==> src/rtl/dsa_avalon_pkg.sv <==
// ---------------------------------------------------------------------------
// dsa_avalon_pkg
// Shared types and constants for the Avalon-MM slave command pipe.
//   dsa_cmd_t  : one queued command {is_write, addr, wdata, be}, laid out
//                MSB to LSB in exactly this order. The top packs its FIFO
//                words in the same order.
//   ADDR_W / DATA_W / BE_W : widths of the default configuration.
//   cmd_width(): packed width of a command for any address/data width.
// ---------------------------------------------------------------------------
package dsa_avalon_pkg;

   localparam int ADDR_W = 16;
   localparam int DATA_W = 32;
   localparam int BE_W   = DATA_W / 8;

   typedef struct packed {
      logic              is_write;
      logic [ADDR_W-1:0] addr;
      logic [DATA_W-1:0] wdata;
      logic [BE_W-1:0]   be;
   } dsa_cmd_t;

   function automatic int cmd_width(input int aw, input int dw);
      return 1 + aw + dw + (dw / 8);
   endfunction

endpackage

==> src/rtl/dsa_sync_fifo.sv <==
// ---------------------------------------------------------------------------
// dsa_sync_fifo
// Single-clock FIFO with registered storage and a show-ahead head word.
// Ports:
//   clk, reset      : rising-edge clock, synchronous active-high reset
//   push, din       : write din when push is high and the FIFO is not full
//   pop, dout       : dout is the current head; pop removes it if not empty
//   full, empty     : status, derived from the registered occupancy
//   count           : current occupancy (0..DEPTH)
// DEPTH must be a power of two (pointers wrap naturally), at least 2.
// ---------------------------------------------------------------------------
module dsa_sync_fifo #(
   parameter int WIDTH = 8,
   parameter int DEPTH = 4
) (
   input  logic                       clk,
   input  logic                       reset,
   input  logic                       push,
   input  logic                       pop,
   input  logic [WIDTH-1:0]           din,
   output logic [WIDTH-1:0]           dout,
   output logic                       full,
   output logic                       empty,
   output logic [$clog2(DEPTH+1)-1:0] count
);

   localparam int PW = $clog2(DEPTH);
   localparam int CW = $clog2(DEPTH+1);

   logic [WIDTH-1:0] mem_q [DEPTH];
   logic [PW-1:0]    wr_ptr_q, wr_ptr_d;
   logic [PW-1:0]    rd_ptr_q, rd_ptr_d;
   logic [CW-1:0]    count_q, count_d;
   logic             do_push, do_pop;

   assign full    = (count_q == CW'(DEPTH));
   assign empty   = (count_q == '0);
   assign count   = count_q;
   assign do_push = push & ~full;
   assign do_pop  = pop & ~empty;
   assign dout    = mem_q[rd_ptr_q];

   always_comb begin
      wr_ptr_d = wr_ptr_q;
      rd_ptr_d = rd_ptr_q;
      count_d  = count_q;
      if (do_push) wr_ptr_d = wr_ptr_q + 1'b1;
      if (do_pop)  rd_ptr_d = rd_ptr_q + 1'b1;
      case ({do_push, do_pop})
         2'b10:   count_d = count_q + 1'b1;
         2'b01:   count_d = count_q - 1'b1;
         default: count_d = count_q;
      endcase
   end

   always_ff @(posedge clk) begin
      if (reset) begin
         wr_ptr_q <= '0;
         rd_ptr_q <= '0;
         count_q  <= '0;
      end else begin
         wr_ptr_q <= wr_ptr_d;
         rd_ptr_q <= rd_ptr_d;
         count_q  <= count_d;
      end
   end

   // Storage needs no reset: a stale word is never visible while empty.
   always_ff @(posedge clk) begin
      if (do_push) mem_q[wr_ptr_q] <= din;
   end

endmodule

==> src/rtl/dsa_avalon_slave_pipe.sv <==
// ---------------------------------------------------------------------------
// dsa_avalon_slave_pipe
// Avalon-MM pipelined slave that queues commands and forwards them to a
// simple host-side command port, returning in-order read data.
// Ports:
//   clk, reset                 : rising-edge clock, sync active-high reset
//   avs_address/read/write/byteenable/writedata : Avalon command inputs
//   avs_waitrequest            : command backpressure
//   avs_readdata/readdatavalid : registered read response
//   h_wr_en/h_rd_en/h_addr/h_wdata/h_be : FIFO head presented downstream
//   h_ready                    : downstream takes the head this cycle
//   h_rdata/h_rvalid           : in-order read response from downstream
//   pending                    : reads accepted but not yet answered
//   err_unexp_rvalid           : sticky, h_rvalid seen with nothing pending
//
// Handshakes: an Avalon command transfers on a rising edge where
// (avs_read|avs_write) & !avs_waitrequest. A host command transfers on a
// rising edge where (h_wr_en|h_rd_en) & h_ready; while the enable is high
// and h_ready low, every h_* output holds. avs_readdatavalid and h_rvalid
// are pure strobes with no backpressure.
// ---------------------------------------------------------------------------
module dsa_avalon_slave_pipe
   import dsa_avalon_pkg::*;
#(
   parameter int ADDR_WIDTH  = 16,
   parameter int DATA_WIDTH  = 32,
   parameter int CMD_DEPTH   = 4,
   parameter int MAX_PENDING = 4
) (
   input  logic                             clk,
   input  logic                             reset,
   input  logic [ADDR_WIDTH-1:0]            avs_address,
   input  logic                             avs_read,
   input  logic                             avs_write,
   input  logic [DATA_WIDTH/8-1:0]          avs_byteenable,
   input  logic [DATA_WIDTH-1:0]            avs_writedata,
   output logic                             avs_waitrequest,
   output logic [DATA_WIDTH-1:0]            avs_readdata,
   output logic                             avs_readdatavalid,
   output logic                             h_wr_en,
   output logic                             h_rd_en,
   output logic [ADDR_WIDTH-1:0]            h_addr,
   output logic [DATA_WIDTH-1:0]            h_wdata,
   output logic [DATA_WIDTH/8-1:0]          h_be,
   input  logic                             h_ready,
   input  logic [DATA_WIDTH-1:0]            h_rdata,
   input  logic                             h_rvalid,
   output logic [$clog2(MAX_PENDING+1)-1:0] pending,
   output logic                             err_unexp_rvalid
);

   localparam int BEW    = DATA_WIDTH / 8;
   localparam int CMD_W  = cmd_width(ADDR_WIDTH, DATA_WIDTH);
   localparam int PEND_W = $clog2(MAX_PENDING+1);
   localparam int CNT_W  = $clog2(CMD_DEPTH+1);
   localparam logic [PEND_W-1:0] PEND_MAX = PEND_W'(MAX_PENDING);

   // Command FIFO
   logic             fifo_push, fifo_pop, fifo_full, fifo_empty;
   logic [CMD_W-1:0] fifo_din, fifo_dout;
   logic [CNT_W-1:0] fifo_count;

   // Read tracking and response registers
   logic [PEND_W-1:0]     pending_q, pending_d;
   logic                  err_q, err_d;
   logic                  rdv_q;
   logic [DATA_WIDTH-1:0] rdata_q;

   logic                  accept, rd_accept, rsp_ok, rsp_unexp;
   logic [DATA_WIDTH-1:0] push_wdata;
   logic [BEW-1:0]        push_be;

   // Held low while reset is asserted so the master never sees a stall
   // caused by state that is about to be cleared.
   assign avs_waitrequest = ~reset &
                            (fifo_full | (avs_read & (pending_q == PEND_MAX)));

   // avs_read wins if a master illegally raises both strobes.
   assign accept    = (avs_read | avs_write) & ~avs_waitrequest & ~reset;
   assign rd_accept = accept & avs_read;

   // A write with no byte lanes enabled is acknowledged but dropped.
   assign fifo_push  = accept & (avs_read | (|avs_byteenable));
   assign push_wdata = avs_read ? '0 : avs_writedata;
   assign push_be    = avs_read ? '1 : avs_byteenable;
   assign fifo_din   = {~avs_read, avs_address, push_wdata, push_be};

   assign fifo_pop = h_ready & ~fifo_empty;

   dsa_sync_fifo #(
      .WIDTH (CMD_W),
      .DEPTH (CMD_DEPTH)
   ) u_cmd_fifo (
      .clk   (clk),
      .reset (reset),
      .push  (fifo_push),
      .pop   (fifo_pop),
      .din   (fifo_din),
      .dout  (fifo_dout),
      .full  (fifo_full),
      .empty (fifo_empty),
      .count (fifo_count)
   );

   // Head decode; everything is forced to zero while the queue is empty.
   always_comb begin
      h_wr_en = 1'b0;
      h_rd_en = 1'b0;
      h_addr  = '0;
      h_wdata = '0;
      h_be    = '0;
      if (!fifo_empty) begin
         h_wr_en = fifo_dout[CMD_W-1];
         h_rd_en = ~fifo_dout[CMD_W-1];
         h_addr  = fifo_dout[CMD_W-2 -: ADDR_WIDTH];
         h_wdata = fifo_dout[BEW +: DATA_WIDTH];
         h_be    = fifo_dout[BEW-1:0];
      end
   end

   // A response only counts when something is outstanding; otherwise it is
   // swallowed and flagged.
   assign rsp_ok    = h_rvalid & (pending_q != '0);
   assign rsp_unexp = h_rvalid & (pending_q == '0);

   always_comb begin
      pending_d = pending_q;
      case ({rd_accept, rsp_ok})
         2'b10:   pending_d = pending_q + 1'b1;
         2'b01:   pending_d = pending_q - 1'b1;
         default: pending_d = pending_q;
      endcase
      err_d = err_q | rsp_unexp;
   end

   always_ff @(posedge clk) begin
      if (reset) begin
         pending_q <= '0;
         err_q     <= 1'b0;
         rdv_q     <= 1'b0;
         rdata_q   <= '0;
      end else begin
         pending_q <= pending_d;
         err_q     <= err_d;
         rdv_q     <= rsp_ok;
         if (rsp_ok) rdata_q <= h_rdata;
      end
   end

   assign pending           = pending_q;
   assign err_unexp_rvalid  = err_q;
   assign avs_readdatavalid = rdv_q;
   assign avs_readdata      = rdata_q;

   // Occupancy and full flag must always agree.
   always_ff @(posedge clk) begin
      if (!reset) begin
         assert (fifo_full == (fifo_count == CNT_W'(CMD_DEPTH)))
            else $error("fifo full flag disagrees with occupancy");
      end
   end

endmodule
==> config.mk <==
export PLATFORM = ihp-sg13g2
export DESIGN_NAME = dsa_avalon_slave_pipe
export DESIGN_NICKNAME = d
export VERILOG_FILES = /design/src/rtl/dsa_avalon_pkg.sv /design/src/rtl/dsa_sync_fifo.sv /design/src/rtl/dsa_avalon_slave_pipe.sv
export SDC_FILE = /design/constraint.sdc
export NUM_CORES = 1
export LEC_CHECK = 0
export ABC_AREA = 1
export BUFFER_PORTS_ARGS = -buffer_cell sg13g2_buf_2
export CAP_MARGIN = 25
export CORE_MARGIN = 22
export CORE_UTILIZATION = 45
export DETAILED_ROUTE_END_ITERATION = 16
export HOLD_SLACK_MARGIN = 0.03
export PLACE_DENSITY = 0.76
export SLEW_MARGIN = 10
export SYNTH_ARGS = -nofsm -noshare
export SYNTH_HDL_FRONTEND = slang
export SYNTH_SLANG_ARGS = --single-unit
==> constraint.sdc <==
create_clock -name clk -period 2.95 [get_ports clk]
set_input_delay 0.1475 -clock clk [delete_from_list [all_inputs] [get_ports clk]]
set_output_delay 0.1475 -clock clk [all_outputs]
set_load 0.005 [all_outputs]
==> results.ini, run 1 <==
[min_path]
hold_path.class=in2reg

[power]
ir_worst_vdd_mv=6.19
p_per_area_nw_per_um2=472
static-leakage-power_nw=1530

[sta]
skew_ns=0.00628
total_neg_setup_slack_ns=0
grt_setup_unrepaired=no
report.final.setup_viol=0
slew-limit-headroom=0.879
drv_slew=0
worst_pin_slew_ns=0.303
finalCriticalPeriod_ns=2.10
period_utilization_post_route=0.711
report.final.hold_viol_count=0
fmax_ghz=0.477
finalHoldWorstSlack_ns=0.0616
fanout_violations=0
final_worst_setup_slack_ns=0.852

[layout]
layout_commonest_cell=sg13g2_o21ai_1
final_layout_fill_cell_count=2762
antenna_diodes=0
finish.cell_count_without_fillers=2002
finalCoreUtilization=0.568
layout.nets=2086
final_cell_mix=sg13g2_o21ai_1, sg13g2_dfrbpq_1, sg13g2_tiehi
post_route_cells_drive_above_1_share=0.137
area_growth_pct=23.8

[drt]
drt_iter0_markers=431
drt_wl_total_um=44800
drt_wl_cell_um=22.4
route.detailed.vias_per_inst=5.27
route.antenna.remaining_nets=0
route.detailed.drc=0
vias=10500
drt-pass1-iter-count=5

[die]
tapCellCount=0
die_w_um=271
die_height_um=271
dieArea_um2=73400
core_area_um2=50500
floorplan.initialDensity=0.459
num_io_pins=182
std_cell_rows=59

[worst_setup_path]
r2r-end=u_cmd_fifo.mem_q[1][15]
reg2reg_slack_ns=1.17
worst_ep_required_time_ns=2.80
sort_of_element_at_the_end_of_the_critical_path=primary output
r2r.worst_path.cells=12
crit_path_start_kind=flip-flop
worstSetupEndpoint=h_wdata[21]
worstPathMaxFanout=8
crit_type=reg2out
r2r_start=u_cmd_fifo.count[0]
timing.critical_path.arrival_ns=1.95

[placed_design]
portBuffers=181
gp_routability_congestion=0.577
placedCellCount=1925
dp_hpwl_um=34700
place_ws_ns=1.15

[clocking]
clock_tree.root_cell=sg13g2_buf_8
clk-insertion-delay-late_ns=0.31
clk_path_buf_depth=3
tritoncts=done
ctsResizeCount=0
cts_made_buffers=42
cts_post_setup_buffers_inserted=0
cts_htree_levels=3
clock_edge_transition_at_the_registers_on_the_reported_setup_and_hold_paths_ns=0.03
cts.sinks=258

[yosys]
synth.largest_area_cell=sg13g2_dfrbpq_1
syn-mean-instance-area_um2=16.1
post_synth_main_area_contributors=sg13g2_dfrbpq_1, sg13g2_o21ai_1, sg13g2_nand2_1
syn_inst_count=1442
synth_comb_area_leader=compound AO/OA/AOI/OAI gates
ys_seq_area_frac=0.546
netlist.area_leader.share=0.546
synth_mux_area_frac=0
yosys.area_share.simple=0.123
synth_xor_xnor_area_share=0.00251
syn-cell-area_um2=23200
count_of_different_cell_masters_after_synthesis=23
warnings_synthesis=1
synth_compound_gate_area_share=0.214
postSynthRegisterBits=258

[status]
status=finished clean

[global_routing]
grt_start_max_net_pins=9
use_metal4=0
grt_first_pass_wirelength_um=69600
grt_use_metal2=0.192
metal3_usage=0.130
top_usage_layer=Metal2
globalRoute.totalOverflow=0
grt_antenna_before_repair=0
vias_in_the_first_global_route=10700
tot_gr_track_use=0.0791

[run]
max_cap_viol_count=0

state kept, by name, indices dropped and copies added, names as in the netlist, named ones only:
signal               flops
avs_readdata            32
avs_readdatavalid        1
err_unexp_rvalid         1
pending                  3
u_cmd_fifo.count         3
u_cmd_fifo.mem_q       212
u_cmd_fifo.rd_ptr_q      2
u_cmd_fifo.wr_ptr_q      2
cells by family after synthesis:
family	count (synthesis)
xor+xnor	4
compound gates	511
buf+inv	299
simple gates	369
flops	258
other cells	1
timing repair:
item                                    in CTS  in global routing
hold endpoints to repair                    30                  1
hold buffers                                26                  1
endpoints found under the setup margin       0                  0
critical path, stage by stage, from the launching register on:
cell and delay (ns):
sg13g2_dfrbpq_1 0.21, sg13g2_buf_1 0.19, sg13g2_buf_1 0.21, sg13g2_buf_1 0.15, sg13g2_buf_1 0.18, sg13g2_buf_1 0.21
sg13g2_buf_1 0.20, sg13g2_a21o_1 0.15, sg13g2_a21oi_1 0.06, sg13g2_buf_2 0.09
routing by layer:
layer	wire, um	vias to the layer above	share of wire
Metal5	3	-	0.000067
Metal4	701	2	0.016
Metal1	-	5726	-
Metal3	20400	130	0.46
Metal2	23700	4684	0.53
cell usage after synthesis:
| cell | n |
|---|---|
| sg13g2_inv_1 | 193 |
| sg13g2_a21oi_2 | 34 |
| sg13g2_nor2b_2 | 1 |
| sg13g2_tiehi | 1 |
| sg13g2_nor2_2 | 7 |
| sg13g2_nand3_1 | 30 |
| sg13g2_nand2_1 | 233 |
| sg13g2_a21oi_1 | 140 |
| sg13g2_xnor2_1 | 4 |
| sg13g2_buf_8 | 27 |
| sg13g2_buf_2 | 18 |
| sg13g2_buf_1 | 49 |
| sg13g2_nand2b_1 | 32 |
| sg13g2_nor2_1 | 51 |
| sg13g2_nor2b_1 | 6 |
| sg13g2_dfrbpq_1 | 258 |
| sg13g2_nor3_1 | 7 |
| sg13g2_a21o_1 | 36 |
| sg13g2_buf_16 | 9 |
| sg13g2_buf_4 | 3 |
| sg13g2_o21ai_1 | 301 |
| sg13g2_and3_1 | 1 |
| sg13g2_nand2_2 | 1 |
stage by stage:
step / total power, W / instance area (um^2)
2_1_floorplan: 0.00910 / 25000
3_3_place_gp: 0.0101 / 26200
3_5_place_dp: 0.0103 / 26200
4_1_cts: 0.0136 / 28700
5_1_grt: 0.0142 / 28700
6_report: 0.0135 / 28700
how the worst min path moves through the flow:
stage / from / to / slack [ns] / depth (start not counted)
after detailed placement: avs_readdata[0] / avs_readdata[0] / 0.28 / 2
after global routing: avs_writedata[8] / u_cmd_fifo.mem_q[0][12] / 0.03 / 3
final: h_rdata[12] / avs_readdata[12] / 0.06 / 3
after floorplan: h_rvalid / err_unexp_rvalid / 0.26 / 2
after CTS: h_rdata[12] / avs_readdata[12] / 0.03 / 3
after global placement: u_cmd_fifo.mem_q[0][43] / u_cmd_fifo.mem_q[0][43] / 0.28 / 2
power breakdown:
part           internal [W]  switching (W)
registers           0.00681       0.000436
logic               0.00123        0.00177
clock network       0.00223        0.00107
total                0.0103        0.00327
final cells by class:
| class | count | area [um^2] | share of cell area |
|---|---|---|---|
| tie cells | 258 | 1870 | 0.0653 |
| inverters | 193 | 1050 | 0.0366 |
| multi-input cells | 884 | 7860 | 0.274 |
| flip-flops and latches | 258 | 12600 | 0.441 |
| repair buffers | 359 | 3180 | 0.111 |
| clock buffers | 50 | 2070 | 0.0723 |
(Power assumes the default switching activity.)
==> run 2, diff against run 1 <==
--- a/config.mk
+++ b/config.mk
@@ -12,7 +12,7 @@
 export CORE_UTILIZATION = 45
 export DETAILED_ROUTE_END_ITERATION = 16
 export HOLD_SLACK_MARGIN = 0.03
-export PLACE_DENSITY = 0.76
+export PLACE_DENSITY = 0.79
 export SLEW_MARGIN = 10
 export SYNTH_ARGS = -nofsm -noshare
 export SYNTH_HDL_FRONTEND = slang
==> constraint.sdc (replaced) <==
create_clock -name clk -period 1.9 [get_ports clk]
set_input_delay 0.095 -clock clk [delete_from_list [all_inputs] [get_ports clk]]
set_output_delay 0.095 -clock clk [all_outputs]
set_load 0.005 [all_outputs]
==> run 2 against run 1 <==
  * Final cell count increased by 3.1%
  * Sequential share of layout area decreased by 1.4 points
  * Global-route usage increased by 0.52 points
  * Register-to-register slack got worse by 0.93 ns
  * Non-clock buffer count increased by 63
  * Worst setup slack got worse by 0.66 ns
  * Critical endpoint is now h_wdata[28]
  * Worst hold slack got worse by 0.0054 ns
  * Critical path depth decreased by 1
  * Power increased by 57%
  * Routed wire length increased by 6.7%
==> results.ini, run 2 (synthesis gave the netlist of run 1 again) <==
[layout]
area_growth_pct=27.9
layout.nets=2149
largest_register_ffs=212
largest_register=u_cmd_fifo.mem_q
final_cell_mix=sg13g2_o21ai_1, sg13g2_dfrbpq_1, sg13g2_tiehi
layout_commonest_cell=sg13g2_o21ai_1
post_route_cells_drive_above_1_share=0.141
antenna_diodes=0

[placed_design]
place_ws_ns=0.295
gp_routability_congestion=0.588
portBuffers=181
dp_hpwl_um=36100

[global_routing]
grt_first_pass_wirelength_um=74200
grt_antenna_before_repair=0
tot_gr_track_use=0.0844
globalRoute.totalOverflow=0
vias_in_the_first_global_route=11200
grt_start_max_net_pins=9

[sta]
slew-limit-headroom=0.876
drv_slew=0
skew_ns=0.00850
finalCriticalPeriod_ns=1.71
report.final.setup_viol=0
period_utilization_post_route=0.901
fmax_ghz=0.584
total_neg_setup_slack_ns=0
worst_pin_slew_ns=0.312
finalHoldWorstSlack_ns=0.0562
final_worst_setup_slack_ns=0.187
grt_setup_unrepaired=no
report.final.hold_viol_count=0
fanout_violations=0

[clocking]
cts.sinks=258
clock_tree.root_cell=sg13g2_buf_8
cts_htree_levels=3
clock_edge_transition_at_the_registers_on_the_reported_setup_and_hold_paths_ns=0.03
clk_path_buf_depth=3
tritoncts=done
clk-insertion-delay-late_ns=0.30
ctsResizeCount=0
cts_post_setup_buffers_inserted=0
cts_hold_buffers=72
cts_made_buffers=42

[power]
ir_worst_vdd_mv=20.1
p_per_area_nw_per_um2=718
static-leakage-power_nw=1510

[worst_setup_path]
crit_type=reg2out
worstPathMaxFanout=8
timing.critical_path.arrival_ns=1.62
worst_ep_required_time_ns=1.80
sort_of_element_at_the_end_of_the_critical_path=primary output
crit_path_start_kind=flip-flop
reg2reg_slack_ns=0.24

[run]
max_cap_viol_count=0

[die]
num_io_pins=182
die_height_um=271
core_area_um2=50500
dieArea_um2=73400
std_cell_rows=59
floorplan.initialDensity=0.459
tapCellCount=0
die_w_um=271

[drt]
route.detailed.drc=0
route.antenna.remaining_nets=0
drt_wl_cell_um=23.1
drt-pass1-iter-count=5
route.detailed.vias_per_inst=5.35
drt_wl_total_um=47800
drt_iter0_markers=545
vias=11000

[min_path]
hold_path.class=in2reg

[status]
status=finished clean

-- run 2: worst paths after layout --
check / startpoint / endpoint / cells past startpoint
worst min-delay path: avs_address[1] / u_cmd_fifo.mem_q[1][37] / 3
worst max register to register: pending[0] / u_cmd_fifo.mem_q[0][4] / 10
worst max-delay path: flip-flop / h_wdata[28] / 8
worst min register to register: avs_readdata[23] / avs_readdata[23] / 2
-- run 2: worst max-delay path: stages (launching register included) --
cell             delay (ns)
sg13g2_dfrbpq_1        0.25
sg13g2_buf_1           0.22
sg13g2_buf_1           0.18
sg13g2_buf_1           0.20
sg13g2_buf_1           0.16
sg13g2_a21oi_1         0.05
sg13g2_o21ai_1         0.05
sg13g2_a21oi_1         0.10
sg13g2_buf_2           0.10
-- run 2: metrics by stage --
step | std cells | cell area, um^2 | power [W] | util
finish | 2065 | 29600 | 0.0213 | 0.587
global route | 2065 | 29600 | 0.0223 | 0.587
CTS | 2065 | 29600 | 0.0213 | 0.587
detailed placement | 1943 | 26400 | 0.0161 | 0.522
global placement | 1943 | 26400 | 0.0158 | 0.522
floorplan | 1699 | 25000 | 0.0141 | -
-- run 2: final cells by class --
class / count / area (um^2)
fillers: 2643 / 20900
flip-flops and latches: 258 / 12600
multi-input cells: 884 / 7860
repair buffers: 422 / 4140
clock buffers: 50 / 2070
tie cells: 258 / 1870
inverters: 193 / 1050
-- run 2: metal layers --
layer   wire (um)  GRT usage  up-vias
Metal1          -          -     5869
Metal2      25200      0.208     4932
Metal3      21300      0.137      246
Metal4       1230          0        2
Metal5          9          0        -
-- run 2: power breakdown --
group | internal, W | switching (W) | total [W]
Combinational | 0.00204 | 0.00283 | 0.00487
Clock | 0.00347 | 0.00166 | 0.00513
Sequential | 0.0106 | 0.000701 | 0.0113
==> run 3, diff against run 2 <==
--- a/config.mk
+++ b/config.mk
@@ -9,10 +9,10 @@
 export BUFFER_PORTS_ARGS = -buffer_cell sg13g2_buf_2
 export CAP_MARGIN = 25
 export CORE_MARGIN = 22
-export CORE_UTILIZATION = 45
+export CORE_UTILIZATION = 51
 export DETAILED_ROUTE_END_ITERATION = 16
 export HOLD_SLACK_MARGIN = 0.03
-export PLACE_DENSITY = 0.79
+export PLACE_DENSITY = 0.87
 export SLEW_MARGIN = 10
 export SYNTH_ARGS = -nofsm -noshare
 export SYNTH_HDL_FRONTEND = slang
==> run 3 against run 2 <==
  * Die area decreased by 9.9%
  * Critical path depth decreased by 1
  * Non-clock buffer count decreased by 8
  * Critical path type unchanged
  * Largest power group unchanged
  * Critical endpoint is now h_wdata[1]
==> results.ini, run 3 (synthesis gave the netlist of run 1 again) <==
[status]
status=finished clean

[power]
p_per_area_nw_per_um2=722
total_power_w=0.0213
ir_worst_vdd_mv=7.71
static-leakage-power_nw=1180

[sta]
drv_slew=0
period_utilization_post_route=0.854
finalCriticalPeriod_ns=1.62
slew-limit-headroom=0.870
report.final.hold_viol_count=0
worst_pin_slew_ns=0.326
final_worst_setup_slack_ns=0.277
fmax_ghz=0.616
total_neg_setup_slack_ns=0
grt_setup_unrepaired=no
fanout_violations=0
skew_ns=0.00953
report.final.setup_viol=0

[global_routing]
globalRoute.totalOverflow=0
grt_antenna_before_repair=0
grt_first_pass_wirelength_um=75900
tot_gr_track_use=0.0974
metal3_usage=0.148
top_usage_layer=Metal2
grt_use_metal2=0.244
grt_start_max_net_pins=9
use_metal4=0.00857
vias_in_the_first_global_route=11300

[layout]
layout.nets=2141
largest_register_ffs=212
area_growth_pct=27.6
layout_commonest_cell=sg13g2_o21ai_1
final_cell_mix=sg13g2_o21ai_1, sg13g2_dfrbpq_1, sg13g2_tiehi
multi_input_comb_area_um2=7860
largest_register=u_cmd_fifo.mem_q
finish.cell_count_without_fillers=2057
final_layout_fill_cell_count=2116
finalCoreUtilization=0.657
post_route_cells_drive_above_1_share=0.141
antenna_diodes=0
area.sequential_um2=12600

[clocking]
clock_edge_transition_at_the_registers_on_the_reported_setup_and_hold_paths_ns=0.02
cts_hold_buffers=70
clk-insertion-delay-late_ns=0.30
clock_tree.root_cell=sg13g2_buf_8
cts_post_setup_buffers_inserted=0
cts.sinks=258
cts_made_buffers=42
clk_path_buf_depth=3
cts_htree_levels=3
tritoncts=done
ctsResizeCount=0

[worst_setup_path]
crit_type=reg2out
worst_ep_required_time_ns=1.80
r2r.worst_path.cells=10
sort_of_element_at_the_end_of_the_critical_path=primary output
path_common_cell=sg13g2_buf_1
timing.critical_path.cells=buf_1 -> buf_1 -> buf_1 -> o21ai_1 -> a21o_1 -> a21oi_1 -> buf_2
crit_path_start_kind=flip-flop
timing.critical_path.arrival_ns=1.53
critPathMaxStageDelay_ns=0.27
worstPathMaxFanout=8
timing.critical_path.slowest_stage_cell=sg13g2_dfrbpq_1

[run]
max_cap_viol_count=0

[drt]
drt_wl_total_um=49400
vias=11400
drt_iter0_markers=734
route.antenna.remaining_nets=0
drt-pass1-iter-count=5
route.detailed.drc=0
drt_wl_cell_um=24.0
route.detailed.vias_per_inst=5.56

[die]
tapCellCount=0
die_height_um=257
die_w_um=257
num_io_pins=182
core_area_um2=45000
std_cell_rows=56
floorplan.initialDensity=0.515
dieArea_um2=66100

[min_path]
hold_path.class=in2reg
hold_path_depth=3

[placed_design]
place_ws_ns=0.361
gp_routability_congestion=0.583
dp_hpwl_um=35500
placedCellCount=1936
portBuffers=181

==> run 3: changes by cell type in the layout (fill, tap and decap cells not counted), sizes merged <==
cell / before / now
dlygate4sd3: 72 / 71
buf: 400 / 393
==> run 3: critical path, delay by kind of cell, from the launching register on <==
kind / cells / cell delay [ns]
buffers and inverters: 4 / 0.67
flip-flops: 1 / 0.27
AO/OA/AOI/OAI: 3 / 0.29
==> run 3: final cells by class <==
class,count,area share
clock buffer,50,0.0701
timing repair buffer,414,0.137
tie,258,0.0634
inverter,193,0.0355
sequential,258,0.428
multi-input combinational,884,0.266
==> run 3: layer usage <==
metal   wire [um]  share of wire
Metal4       2750          0.056
Metal3      20900           0.42
Metal2      25700           0.52
Metal5         53         0.0011
==> run 3: path summary, 6_finish.rpt <==
kind / to / slack (ns) / startpoint
min: u_cmd_fifo.mem_q[1][46] / 0.05 / avs_address[10]
max reg2reg: u_cmd_fifo.mem_q[0][11] / 0.31 / pending[0]
min reg2reg: avs_readdata[3] / 0.28 / avs_readdata[3]
max: h_wdata[1] / 0.28 / flip-flop
==> run 3: report_power, final <==
group          internal [W]  switching (W)
clock network       0.00347        0.00167
registers            0.0106       0.000744
logic               0.00203        0.00285
==> run 3: metrics by stage <==
| step | hold slack [ns] | instance area (um^2) |
|---|---|---|
| after floorplan | 0.211 | 25000 |
| after global placement | 0.271 | 26300 |
| final | 0.0507 | 29600 |
| after global routing | 0.0303 | 29600 |
| after detailed placement | 0.278 | 26300 |
| after CTS | 0.0305 | 29500 |
